[src/rtl/seq_pkg.sv]
// Shared constants for the 0101 detector and its downstream hit counter:
// state encodings and default widths.
package seq_pkg;
  typedef enum logic {IDLE = 1'b0, RUN = 1'b1} state_e;

  // Detector progress through the 0101 pattern.
  typedef enum logic [1:0] {DET_S0, DET_S0X, DET_S01, DET_S010} det_state_e;

  localparam int CNT_W_DEF   = 8;
  localparam int WIN_LEN_DEF = 256;
endpackage

[src/rtl/sat_accum.sv]
// W-bit saturating +0/+1 accumulator with synchronous zero. The next-value
// sum is exported so the window-end report can reuse it.
module sat_accum #(
  parameter int W = 8
) (
  input  logic         clk,
  input  logic         reset,
  input  logic         zero,
  input  logic         en,
  input  logic         inc,
  output logic [W-1:0] acc,
  output logic [W-1:0] sum
);
  assign sum = (inc && acc != '1) ? acc + W'(1) : acc;

  always_ff @(posedge clk) begin
    if (reset || zero) acc <= '0;
    else if (en)       acc <= sum;
  end
endmodule

[src/rtl/seq_hit_counter.sv]
// Windowed counter of detector hits with a valid/ready report register.
// Optional sticky threshold alarm enabled by defining SEQ_HIT_ALARM_EN.
module seq_hit_counter
  import seq_pkg::*;
#(
  parameter int CNT_W    = CNT_W_DEF,
  parameter int WIN_LEN  = WIN_LEN_DEF,
  parameter int ALARM_TH = 16
) (
  input  logic             clk,
  input  logic             reset,
  input  logic             hit,
  input  logic             enable,
  input  logic             clear,
  output logic [CNT_W-1:0] cnt_out,
  output logic             out_valid,
  input  logic             out_ready,
  output logic             overrun,
  output logic [CNT_W-1:0] live_cnt,
  output logic             alarm
);
  localparam int WC_W = $clog2(WIN_LEN);
  localparam logic [WC_W-1:0] WC_LAST = WC_W'(WIN_LEN - 1);

  state_e           state;
  logic [WC_W-1:0]  wcnt;
  logic [CNT_W-1:0] acc_sum;
  logic             counting, win_end, xfer;

  // A cycle in RUN with enable low is the exit cycle and does not count.
  assign counting = (state == RUN) && enable;
  assign win_end  = counting && (wcnt == WC_LAST);
  assign xfer     = out_valid && out_ready;

  sat_accum #(.W(CNT_W)) u_acc (
    .clk   (clk),
    .reset (reset),
    .zero  (clear || !counting || win_end),
    .en    (counting),
    .inc   (hit),
    .acc   (live_cnt),
    .sum   (acc_sum)
  );

  always_ff @(posedge clk) begin
    if (reset) begin
      state     <= IDLE;
      wcnt      <= '0;
      cnt_out   <= '0;
      out_valid <= 1'b0;
      overrun   <= 1'b0;
    end else if (clear) begin
      wcnt      <= '0;
      out_valid <= 1'b0;
      overrun   <= 1'b0;
    end else begin
      state <= enable ? RUN : IDLE;
      wcnt  <= (counting && !win_end) ? wcnt + WC_W'(1) : '0;
      if (win_end) begin
        cnt_out   <= acc_sum;
        out_valid <= 1'b1;
        if (out_valid && !out_ready) overrun <= 1'b1;
      end else if (xfer) begin
        out_valid <= 1'b0;
      end
    end
  end

`ifdef SEQ_HIT_ALARM_EN
  logic loaded_q;

  // Compare the registered report one cycle after it loads.
  always_ff @(posedge clk) begin
    if (reset || clear) begin
      loaded_q <= 1'b0;
      alarm    <= 1'b0;
    end else begin
      loaded_q <= win_end;
      if (loaded_q && int'(cnt_out) >= ALARM_TH) alarm <= 1'b1;
    end
  end
`else
  localparam int unused_alarm_th = ALARM_TH;
  assign alarm = 1'b0;
`endif
endmodule
[config.mk]
export PLATFORM = ihp-sg13g2
export DESIGN_NAME = seq_hit_counter
export DESIGN_NICKNAME = d
export VERILOG_FILES = /design/src/rtl/seq_pkg.sv /design/src/rtl/sat_accum.sv /design/src/rtl/seq_hit_counter.sv
export SDC_FILE = /design/constraint.sdc
export NUM_CORES = 1
export LEC_CHECK = 0
export BUFFER_PORTS_ARGS = -buffer_cell sg13g2_buf_2
export CORE_MARGIN = 20
export CORE_UTILIZATION = 38
export CTS_CLUSTER_SIZE = 7
export DETAILED_ROUTE_END_ITERATION = 10
export SLEW_MARGIN = 20
export SYNTH_ARGS = -nofsm -noshare
export SYNTH_HDL_FRONTEND = slang
export SYNTH_SLANG_ARGS = --single-unit
[constraint.sdc]
create_clock -name clk -period 2.1 [get_ports clk]
set_input_delay 0.105 -clock clk [delete_from_list [all_inputs] [get_ports clk]]
set_output_delay 0.105 -clock clk [all_outputs]
set_load 0.02 [all_outputs]
## Word-level counts from Yosys, hierarchy flattened

Cells that the tools add are included.

- Bits in registers: 27
- Input bits: 6
- Output and inout port bits: 19
- Word-level logic and storage cells: 33

- Add/subtract/negate cells: 2
- Equal/unequal tests: 2
- Mux-type cells: 4
- Bitwise gates (word level): 2
- Reductions and logical operators: 17

Operators by type and width:

| cell | count |
|---|---|
| adder 8 x 1 -> 8 bit, second input constant | 2 |
| == test 8 bit, second input constant | 1 |
| 2-to-1 mux 8 bit | 1 |
| inequality test 8 bit, second input constant | 1 |
| logical AND 1 bit | 6 |
| AND reduction 2 bit | 2 |
| logical NOT 1 bit | 3 |
| logical OR 1 bit | 3 |
| 2-to-1 mux 1 bit | 3 |
| OR reduction 3 bit | 1 |
| NOT 1 bit | 2 |
| nonzero test 2 bit | 1 |
| OR reduction 2 bit | 1 |

## Logic depth before layout (Yosys ltp)

Gate-level depths: netlist of run 1.

- Word-level depth: 6
- Depth in mapped cells: 5
- Depth with buffers taken out: 4

## Hierarchy

Synthesis of run 1 repeated with hierarchy kept, for this count alone.

- Cell total of the unflattened synthesis: 165
- Area total of the unflattened synthesis: 2710.7 µm²

Modules (own cells, without submodules):

| module | instances | cells an instance | area each (µm²) | seq. area each (µm²) |
|---|---|---|---|---|
| seq_hit_counter | 1 | 92 | 1691.0 | 930.8 |
| sat_accum | 1 | 73 | 1019.7 | 391.9 |

## Worst setup path after synthesis of run 1

OpenSTA, ideal clock, no wires.

- Kind: register to register
- Start: register wcnt[0]
- End: register cnt_out[6]
- Setup time: 0.128 ns
- Arrival time: 0.850 ns
- Required time: 1.972 ns
- Setup slack: 1.122 ns
- Cell stages (with the launch flop): 5
- Buffers on the path: 0
- Period minus slack after synthesis: 0.978 ns
- Path through: dfrbpq_1 > nand4_1 > nor4_2 > nand2b_2 > o21ai_1

- Word-level cells in the longest chain between the ends: 3

Ends and longest elaborated chain:

| element | RTL line | source |
|---|---|---|
| start: declaration | seq_hit_counter.sv:26 | `logic [WC_W-1:0] wcnt;` |
| start signal: assignment | seq_hit_counter.sv:58 | `wcnt <= (counting && !win_end) ? wcnt + WC_W'(1) : '0;` |
| == test 8 bit | seq_hit_counter.sv:32 | `assign win_end = counting && (wcnt == WC_LAST);` |
| logical AND 1 bit | seq_hit_counter.sv:32 |  |
| AND reduction 2 bit (no source line) | - |  |
| end signal: assignment | seq_hit_counter.sv:60 | `cnt_out <= acc_sum;` |
| end: declaration | seq_hit_counter.sv:15 | `output logic [CNT_W-1:0] cnt_out,` |

Every way passes these cells.
A chain may end at the register's enable or synchronous reset.

## Worst setup path after layout of run 1

- Start: register wcnt[0]
- End: register u_acc.acc[4]

- Word-level cells in the longest chain between the ends: 4

Ends and longest elaborated chain:

| element | RTL line | source |
|---|---|---|
| == test 8 bit | seq_hit_counter.sv:32 |  |
| logical AND 1 bit | seq_hit_counter.sv:32 |  |
| logical OR 1 bit | seq_hit_counter.sv:38 | `.zero (clear \|\| !counting \|\| win_end),` |
| logical OR 1 bit | sat_accum.sv:17 | `if (reset \|\| zero) acc <= '0;` |
| end signal: assignment | sat_accum.sv:18 | `else if (en) acc <= sum;` |
| end: declaration | sat_accum.sv:11 | `output logic [W-1:0] acc,` |

Every way passes these cells.

==> results of run 1 <==
## synth_stat cells
cell / n / area (um^2)
nor3_1: 4 / 36.3
or3_1: 1 / 12.7
and2_1: 3 / 27.2
and3_1: 2 / 25.4
nand3_1: 3 / 27.2
nand2b_1: 3 / 27.2
or4_1: 1 / 14.5
nor2_1: 20 / 145
buf_1: 2 / 14.5
buf_2: 2 / 18.1
nor3_2: 1 / 16.3
nand2_1: 10 / 72.6
and4_1: 2 / 29.0
nor4_2: 1 / 21.8
nand2b_2: 1 / 14.5
a21o_1: 1 / 12.7
nand3b_1: 5 / 63.5
xor2_1: 6 / 87.1
nand4_1: 7 / 76.2
or2_1: 1 / 9.07
tielo: 1 / 7.26
o21ai_1: 14 / 127
tiehi: 1 / 7.26
dfrbpq_1: 27 / 1320
xnor2_1: 2 / 29.0
a21oi_1: 6 / 54.4
inv_1: 3 / 16.3
## worst max-delay path: stages, from the launching register on
cell and delay (ns):
dfrbpq_1 0.24, nand4_1 0.25, nor2_1 0.14, or2_1 0.16, buf_1 0.18, nor2_1 0.08
## state kept, by name, indices dropped and copies added, names as in the netlist
signal,flops
u_acc.acc,8
out_valid,1
overrun,1
wcnt,8
cnt_out,8
state,1
## path summary, 6_finish.rpt
path	endpoint	depth (start not counted)	slack, ns
min	out_valid	2	0.09
max reg2reg	u_acc.acc[4]	5	0.93
max	u_acc.acc[4]	5	0.93
min reg2reg	cnt_out[7]	2	0.30
## stage by stage
stage | util (%) | setup WS, ns | power, mW
final | 49.8 | 0.926 | 0.910
after global routing | 49.8 | 0.785 | 0.935
after CTS | 49.8 | 0.910 | 0.916
after detailed placement | 48.4 | 0.927 | 0.724
after global placement | 48.4 | 1.01 | 0.723
after floorplan | - | 1.12 | 0.717
## kinds of logic after synthesis
logic type | count (synthesis) | synth area share, %
buffers and inverters | 7 | 2.12
AOI/OAI and AO/OA | 21 | 8.39
and+or+nand+nor | 65 | 26.7
DFF | 27 | 57.1
xor gates and xnor gates | 8 | 5.02
other | 2 | 0.627
## layout make-up
type / instances / area (um^2)
sequential: 27 / 1320
multi-input combinational: 94 / 929
tie: 28 / 203
clock buffer: 5 / 72.6
inverter: 3 / 16.3
fill: 338 / 2810
clock inverter: 1 / 5.44
timing repair buffer: 26 / 230
## routing by layer
| metal | vias to the layer above | part of all wire [%] |
|---|---|---|
| Metal5 | - | 0 |
| Metal1 | 551 | - |
| Metal4 | 0 | 1.1 |
| Metal3 | 10 | 50 |
| Metal2 | 439 | 49 |
## where the power goes
group | switching, mW | internal (mW) | total (mW)
Sequential | 0.000693 | 0.694 | 0.695
Clock | 0.105 | 0.0895 | 0.195
Combinational | 0.0134 | 0.00665 | 0.0201
Total | 0.119 | 0.790 | 0.910
==> results by group, run 1 <==
Run status
  • Status: finished, final reports clean

GRT
  • GR Util Metal4: 0%
  • GRT Util Overall: roughly 4.1%
  • Busiest grt layer: Metal2
  • Total grt overflow: 0
  • Vias in the first global route: between 1,000 and 1,500
  • GR Layer Usage Metal2: about a tenth
  • Largest net degree at the start of global routing: 9
  • Metal3 Usage GRT: ~7.3%
  • Initial antenna violation count: 0
  • First-pass GRT wire length: about 6300 um

Clock network
  • PostCTS Resize Cnt: 0
  • # clock sinks: 27
  • Clock latency reported for the late side of the worst-skew pair: between 0.15 and 0.2 ns
  • Setup Buffers After CTS: 0
  • Root Driver: buf_4
  • CTS tree: done
  • H-tree depth: 2
  • Worst-path clk slew: approximately 0.050 ns
  • Hold_buf cts: 0
  • CTS Buffer Depth: 2
  • Number of buffers created by CTS: 5

Power and ir drop
  • Leak Pwr: 183 nW
  • P per Cell Area: 327 mW/mm^2
  • Max VDD drop: 2.12 mV

Final layout
  • Finished Cell Area: between 0.002 and 0.003 mm^2
  • Layout area overhead: 20.1%
  • Fraction of layout cells with a size suffix above 1: 16.8%
  • Most frequent cells in the layout: dfrbpq_1, tiehi, buf_2
  • Antenna diode count: 0
  • Non-Filler Instances: 184
  • Nets: ~190

Floorplanning
  • Row count: 19
  • Die W: 118 um
  • Core Region: between 0.005 and 0.006 mm^2
  • IO Pins: 25
  • Initial Util: 41.5%
  • Die footprint: 0.0139 mm^2
  • # Taps: 0
  • Die Ht: between 100 and 150 um

STA
  • Clock skew: around 0.0040 ns
  • Final min period: ~1.2 ns
  • Final slew viol count: 0
  • Final Hold Fails: 0
  • Fin crit share: 55.9%
  • Hold_ws: between 0.08 and 0.09 ns
  • Fmax: about 850 MHz
  • Max-fanout violation count: 0
  • Slew @ Worst Pin: around 0.25 ns
  • # setup viols final: 0
  • Unrepaired setup endpoints after global routing: no
  • Rel. slew slack: about nine tenths
  • Total negative slack: 0 ns

Worst hold path
  • Hold WC Path Type: input port to flip-flop
  • HP Start: clear

Routing
  • DRC: 0
  • First DRT Iteration DRCs: 78
  • WL Metal2: 1970 um
  • Vias per cell: around 5.4
  • First-pass DRT Iterations: 4
  • Drt total wl: about 4000 um
  • Metal3 WL: 2000 um
  • Final ANT Viol Nets: 0
  • Vias post-DR: about 1,000
  • DR WL Metal4: 44 um
  • DR WL/cell: 21.8 um

Placement
  • Placed Area: about 0.0027 mm^2
  • Port bufs: 23
  • DP HPWL: approximately 3200 um
  • Routability congestion estimate: about 0.54
  • Placed insts: roughly 180

Logic synthesis
  • Yosys warns: 1
  • Avg Synthesized Cell Area: 17.8 um^2
  • Cell area after synthesis: 0.00232 mm^2
  • Yosys cell types: 27
  • Register bit total from synthesis: 27
  • Sequential element share of the synthesized area: 57.1%
  • Syn Inst Count: between 100 and 150

Worst setup path
  • CP Class: flip-flop to flip-flop
  • Crit Path Max Fanout: 8
  • RR Startpoint: wcnt[0]
  • Setup crit end kind: flip-flop
  • CP Data Required Time: between 2 and 2.5 ns
  • Crit path DAT: ~1.3 ns
  • Crit path launch: wcnt[0]
  • Critical Path Source Type: flip-flop

Flow run
  • Max-cap viol count: 0
Power figures use the tool's default switching activity.
==> run 2, diff against run 1 <==
Clock period 2.1 ns to 1 ns, I/O delays scaled along.
==> results by group, run 2 (same netlist as run 1, synthesis figures left out) <==
Worst setup path
  • CP Class: flip-flop to flip-flop
  • Crit path launch: wcnt[0]
  • CP Data Required Time: 1.09 ns (-1.09 ns)
  • RR Startpoint: wcnt[0]
  • CP cell instances: nand4_1 -> buf_2 -> nor2_1 -> or2_1 -> buf_2 -> nor2_1
  • Crit path DAT: 1.07 ns (-0.18 ns)
  • Setup crit end kind: flip-flop
  • CP max-delay cell: dfrbpq_1
  • Largest stage delay, worst path: 0.19 ns (-0.06 ns)
  • Crit Path Max Fanout: 5 (-3)
  • Worst path buffer plus inverter count: 2 (+1)
  • Critical Path Source Type: flip-flop
  • Cell family with most CP delay: simple AND/OR/NAND/NOR gates

STA
  • # setup viols final: 0 (unchanged)
  • Clock skew: 0.00397 ns (+0.0000122 ns)
  • Final WS setup: 0.0166 ns (-0.909 ns)
  • Unrepaired setup endpoints after global routing: yes
  • Fmax: 1020 MHz (+19%)
  • Final min period: 0.983 ns (-0.191 ns)
  • Max-fanout violation count: 0 (unchanged)
  • Final Hold Fails: 0 (unchanged)
  • Rel. slew slack: 92.4% (+2.4 points)
  • Final slew viol count: 0 (unchanged)
  • Fin crit share: 98.3% (+42 points)
  • Hold_ws: 0.00873 ns (-0.0789 ns)
  • Slew @ Worst Pin: 0.191 ns (-0.0591 ns)

GRT
  • Initial antenna violation count: 0 (unchanged)
  • First-pass GRT wire length: 6720 um (+6.1%)
  • Largest net degree at the start of global routing: 9 (unchanged)
  • Vias in the first global route: 1,149 (+8.6%)
  • GRT Util Overall: 4.41% (+0.26 points)
  • Total grt overflow: 0 (unchanged)

Power and ir drop
  • Internal power: 1.66 mW (+110%)
  • Seq pwr share: 76.2% (-0.2 points)
  • Leak Pwr: 173 nW (-5.9%)
  • P per Cell Area: 640 mW/mm^2 (+96%)
  • P_sw: 255 uW (+110%)
  • Clk network pwr share: 21.5% (about the same)
  • Max VDD drop: 5.16 mV (+140%)
  • Logic pwr share: 2.3% (about the same)
  • Switching share of power: 13.3% (+0.20 points)
  • Total power: 1.92 mW (+110%)

Routing
  • Final ANT Viol Nets: 0 (unchanged)
  • DRC: 0 (unchanged)
  • First DRT Iteration DRCs: 47 (-40%)
  • First-pass DRT Iterations: 4 (unchanged)
  • Vias per cell: 5.25 (-3.5%)
  • Vias post-DR: 1,091 (+9.1%)
  • DR WL/cell: 20.2 um (-7.3%)
  • Drt total wl: 4200 um (+4.8%)

Floorplanning
  • Die Ht: 118 um (unchanged)
  • Row count: 19 (unchanged)
  • Die footprint: 0.0139 mm^2 (unchanged)
  • Core Region: 0.00558 mm^2 (unchanged)
  • # Taps: 0 (unchanged)
  • Die W: 118 um (unchanged)
  • IO Pins: 25 (unchanged)
  • Initial Util: 41.5% (unchanged)

Final layout
  • Most frequent cells in the layout: tiehi, buf_2, buf_1
  • Antenna diode count: 0 (unchanged)
  • Commonest non-fill, non-tap cell in the layout: tiehi
  • Layout area overhead: 29.4%
  • Nets: 215 (+13%)
  • Final Core Density: 53.6% (+3.9 points)
  • Reg area: 0.00133 mm^2 (+0.82%)
  • Finished Cell Area: 0.00300 mm^2 (+7.8%)
  • Area occupied by multi-input gates: 931 um^2 (+0.19%)
  • Largest regs: cnt_out: 8 flops, u_acc.acc: 8 flops, wcnt: 8 flops
  • Fraction of layout cells with a size suffix above 1: 20.7% (+3.8 points)
  • FILL cells: 323 (-4.4%)

Clock network
  • # clock sinks: 27 (unchanged)
  • CTS Buffer Depth: 2 (unchanged)
  • Root Driver: buf_4
  • CTS tree: done
  • Worst-path clk slew: 0.05 ns (about the same)
  • H-tree depth: 2 (unchanged)
  • Clock latency reported for the late side of the worst-skew pair: 0.19 ns (about the same)
  • Number of buffers created by CTS: 5 (unchanged)

Placement
  • Routability congestion estimate: 0.542 (+0.86%)
  • DP HPWL: 3390 um (+4.9%)
  • Port bufs: 23 (unchanged)
  • Setup Slack @ Placement: -0.0203 ns (-0.947 ns)
  • Placed Area: 0.00286 mm^2 (+6.0%)

Worst hold path
  • HP Start: reset
  • Hold WC Path Type: input port to flip-flop

Run status
  • Status: finished, final reports clean

Flow run
  • Max-cap viol count: 0 (unchanged)
run 2: cell types whose count changed in the layout (fill, tap and decap cells not counted):
cell      change
buf_8         +1
buf_4         +1
dfrbpq_1      -6
and4_2        +1
and4_1        -1
dfrbpq_2      +6
buf_2         +3
buf_1        +19
run 2: per-stage QoR:
stage                     setup TNS [ns]  instances
final                                  0        208
after detailed placement          -0.143        199
after floorplan                        0        156
after global routing              -0.797        208
after CTS                              0        206
after global placement           -0.0299        199
run 2: power groups by stage:
stage | logic, mW | clock network [mW] | registers, mW
global route | 0.0500 | 0.461 | 1.46
floorplan | 0.0259 | 0 | 1.48
global placement | 0.0402 | 0 | 1.48
finish | 0.0441 | 0.413 | 1.46
detailed placement | 0.0412 | 0 | 1.48
CTS | 0.0413 | 0.427 | 1.46
run 2: cell type report:
class                           instances  area share, %
Inverter                                3          0.545
Sequential cell                        27           44.5
Multi-Input combinational cell         94           31.1
Timing Repair Buffer                   50           14.5
Clock inverter                          1          0.182
Tie cell                               28           6.78
Clock buffer                            5           2.42
run 2: final timing paths:
check            end  slack [ns]  depth (start not counted)
min            state       0.009                          2
min reg2reg  overrun        0.30                          2
max reg2reg  wcnt[1]        0.02                          6
max          wcnt[1]        0.02                          6
run 2: what timing repair did:
item                       in CTS  in global routing
pin swaps                       4                  5
hold buffers                    0                  0
setup endpoints to repair       9                 24
setup buffers                   1                  2
resized for setup               3                  6
run 2: per-layer routing:
metal / wire length, um / global-route usage (%)
Metal4: 191 / 0.410
Metal3: 1960 / 7.06
Metal5: 0 / 0
Metal2: 2050 / 10.6
==> run 3, diff against run 2 <==
Settings changed: RECOVER_POWER set to 25.
==> results by group, run 3 (same netlist as run 1, synthesis figures left out) <==
STA
  • # setup viols final: 0 (unchanged)
  • Final Hold Fails: 0 (unchanged)
  • Clock skew: 0.00373 ns (-0.000243 ns)
  • Max-fanout violation count: 0 (unchanged)
  • Unrepaired setup endpoints after global routing: yes
  • Total negative slack: 0 ns (unchanged)
  • Slew @ Worst Pin: 0.188 ns (-0.00342 ns)
  • Final min period: 0.983 ns (-0.000380 ns)
  • Fmax: 1020 MHz (about the same)
  • Final slew viol count: 0 (unchanged)
  • Rel. slew slack: 92.5% (+0.14 points)
  • Fin crit share: 98.3% (about the same)
  • Final WS setup: 0.0170 ns (+0.000380 ns)

Clock network
  • H-tree depth: 2 (unchanged)
  • Number of buffers created by CTS: 5 (unchanged)
  • # clock sinks: 27 (unchanged)
  • Clock latency reported for the late side of the worst-skew pair: 0.19 ns (about the same)
  • CTS Buffer Depth: 2 (unchanged)
  • Worst-path clk slew: 0.05 ns (about the same)
  • CTS tree: done
  • Root Driver: buf_4

Final layout
  • Nets: 215 (unchanged)
  • Fraction of layout cells with a size suffix above 1: 18.8% (-1.9 points)
  • Antenna diode count: 0 (unchanged)
  • Final Core Density: 53.5% (-0.13 points)
  • Most frequent cells in the layout: tiehi, buf_1, buf_2
  • FILL cells: 324 (+0.31%)
  • Non-Filler Instances: 208 (unchanged)
  • Commonest non-fill, non-tap cell in the layout: tiehi
  • Layout area overhead: 29.1%
  • Largest regs: cnt_out: 8 flops, u_acc.acc: 8 flops, wcnt: 8 flops

GRT
  • Largest net degree at the start of global routing: 9 (unchanged)
  • Total grt overflow: 0 (unchanged)
  • First-pass GRT wire length: 6720 um (unchanged)
  • Vias in the first global route: 1,149 (unchanged)
  • GRT Util Overall: 4.41% (unchanged)
  • Initial antenna violation count: 0 (unchanged)

Floorplanning
  • Initial Util: 41.5% (unchanged)
  • Die footprint: 0.0139 mm^2 (unchanged)
  • Core Region: 0.00558 mm^2 (unchanged)
  • # Taps: 0 (unchanged)
  • Die W: 118 um (unchanged)
  • Row count: 19 (unchanged)
  • IO Pins: 25 (unchanged)
  • Die Ht: 118 um (unchanged)

Power and ir drop
  • Leak Pwr: 173 nW (about the same)
  • P per Cell Area: 641 mW/mm^2 (+0.22%)
  • Max VDD drop: 5.16 mV (about the same)
  • Total power: 1.92 mW (about the same)

Placement
  • Routability congestion estimate: 0.542 (unchanged)
  • Port bufs: 23 (unchanged)
  • Placed insts: 199 (unchanged)
  • Setup Slack @ Placement: -0.0203 ns (unchanged)
  • DP HPWL: 3390 um (unchanged)

Routing
  • First DRT Iteration DRCs: 48 (+2.1%)
  • WL Metal2: 2040 um (-0.49%)
  • Drt total wl: 4190 um (-0.40%)
  • DRC: 0 (unchanged)
  • DR WL/cell: 20.1 um (-0.40%)
  • Vias per cell: 5.19 (-1.0%)
  • First-pass DRT Iterations: 4 (unchanged)
  • Metal3 WL: 1940 um (-0.92%)
  • DR WL Metal4: 201 um (+5.2%)
  • Final ANT Viol Nets: 0 (unchanged)
  • Vias post-DR: 1,080 (-1.0%)

Flow run
  • Max-cap viol count: 0 (unchanged)

Run status
  • Status: finished, final reports clean

Worst setup path
  • Largest stage delay, worst path: 0.19 ns (about the same)
  • Crit path DAT: 1.07 ns (about the same)
  • Setup crit end kind: flip-flop
  • CP Data Required Time: 1.09 ns (about the same)
  • RR Endpoint: wcnt[1]
  • CP cell instances: nand4_1 -> buf_2 -> nor2_1 -> or2_1 -> buf_2 -> nor2_1
  • RR Startpoint: wcnt[0]
  • Crit path to: wcnt[1]
  • Cell family with most CP delay: simple AND/OR/NAND/NOR gates
  • CP Class: flip-flop to flip-flop
  • Crit path depth: 6 (unchanged)
  • Crit Path Max Fanout: 5 (unchanged)
  • Worst path buffer plus inverter count: 2 (unchanged)
  • CP max-delay cell: dfrbpq_1
  • Critical Path Source Type: flip-flop
  • FF-to-FF path depth: 6 (unchanged)
  • Flop2flop setup slack: 0.02 ns (about the same)
  • Crit path launch: wcnt[0]

Worst hold path
  • Hold WC Path Type: input port to flip-flop
## run 3: changes by cell type in the layout (fill, tap and decap cells not counted)
| cell | delta |
|---|---|
| buf_2 | -4 |
| buf_1 | +4 |
## run 3: worst min path at each step
stage	from	to	slack, ns	cells after the start
5_1_grt	reset	state	0.02	2
3_5_place_dp	reset	state	0.21	2
4_1_cts	reset	state	0.002	2
6_report	reset	state	0.009	2
2_1_floorplan	clear	out_valid	0.11	1
3_3_place_gp	reset	state	0.20	2
## run 3: routing by layer
layer / up-vias / track usage (%) / share of wire (%)
Metal3: 27 / 7.06 / 46
Metal5: - / 0 / 0
Metal4: 0 / 0.410 / 4.8
Metal1: 602 / - / -
Metal2: 451 / 10.6 / 49
## run 3: repair_timing
action,CTS,global route
hold buffers,0,0
gates resized for setup,3,6
pin swaps,4,5
setup buffers,1,2
endpoints found under the setup margin,9,24
hold endpoints to repair,0,0
## run 3: report_power, final
group / internal (mW) / switching (mW)
Sequential: 1.46 / 0.00101
Combinational: 0.0152 / 0.0289
Clock: 0.188 / 0.224
## run 3: cell type report
class                   instances  area [um^2]  share of cell area (%)
clock inverters                 1         5.44                   0.182
clock buffers                   5         72.6                    2.43
multi-input cells              94          931                    31.1
flip-flops and latches         27         1330                    44.6
inverters                       3         16.3                   0.546
repair buffers                 50          426                    14.3
tie cells                      28          203                    6.80
## run 3: worst reg2reg max path: stages, from the launching register on
cell and delay, ns:
dfrbpq_1 0.19, nand4_1 0.18, buf_2 0.13, nor2_1 0.09
or2_1 0.13, buf_2 0.11, nor2_1 0.04
## run 3: stage by stage
stage / hold WS [ns] / cell area [um^2]
floorplan: 0.109 / 2500
global placement: 0.205 / 2860
detailed placement: 0.210 / 2860
CTS: 0.00170 / 2960
global route: 0.0186 / 2990
finish: 0.00869 / 2990
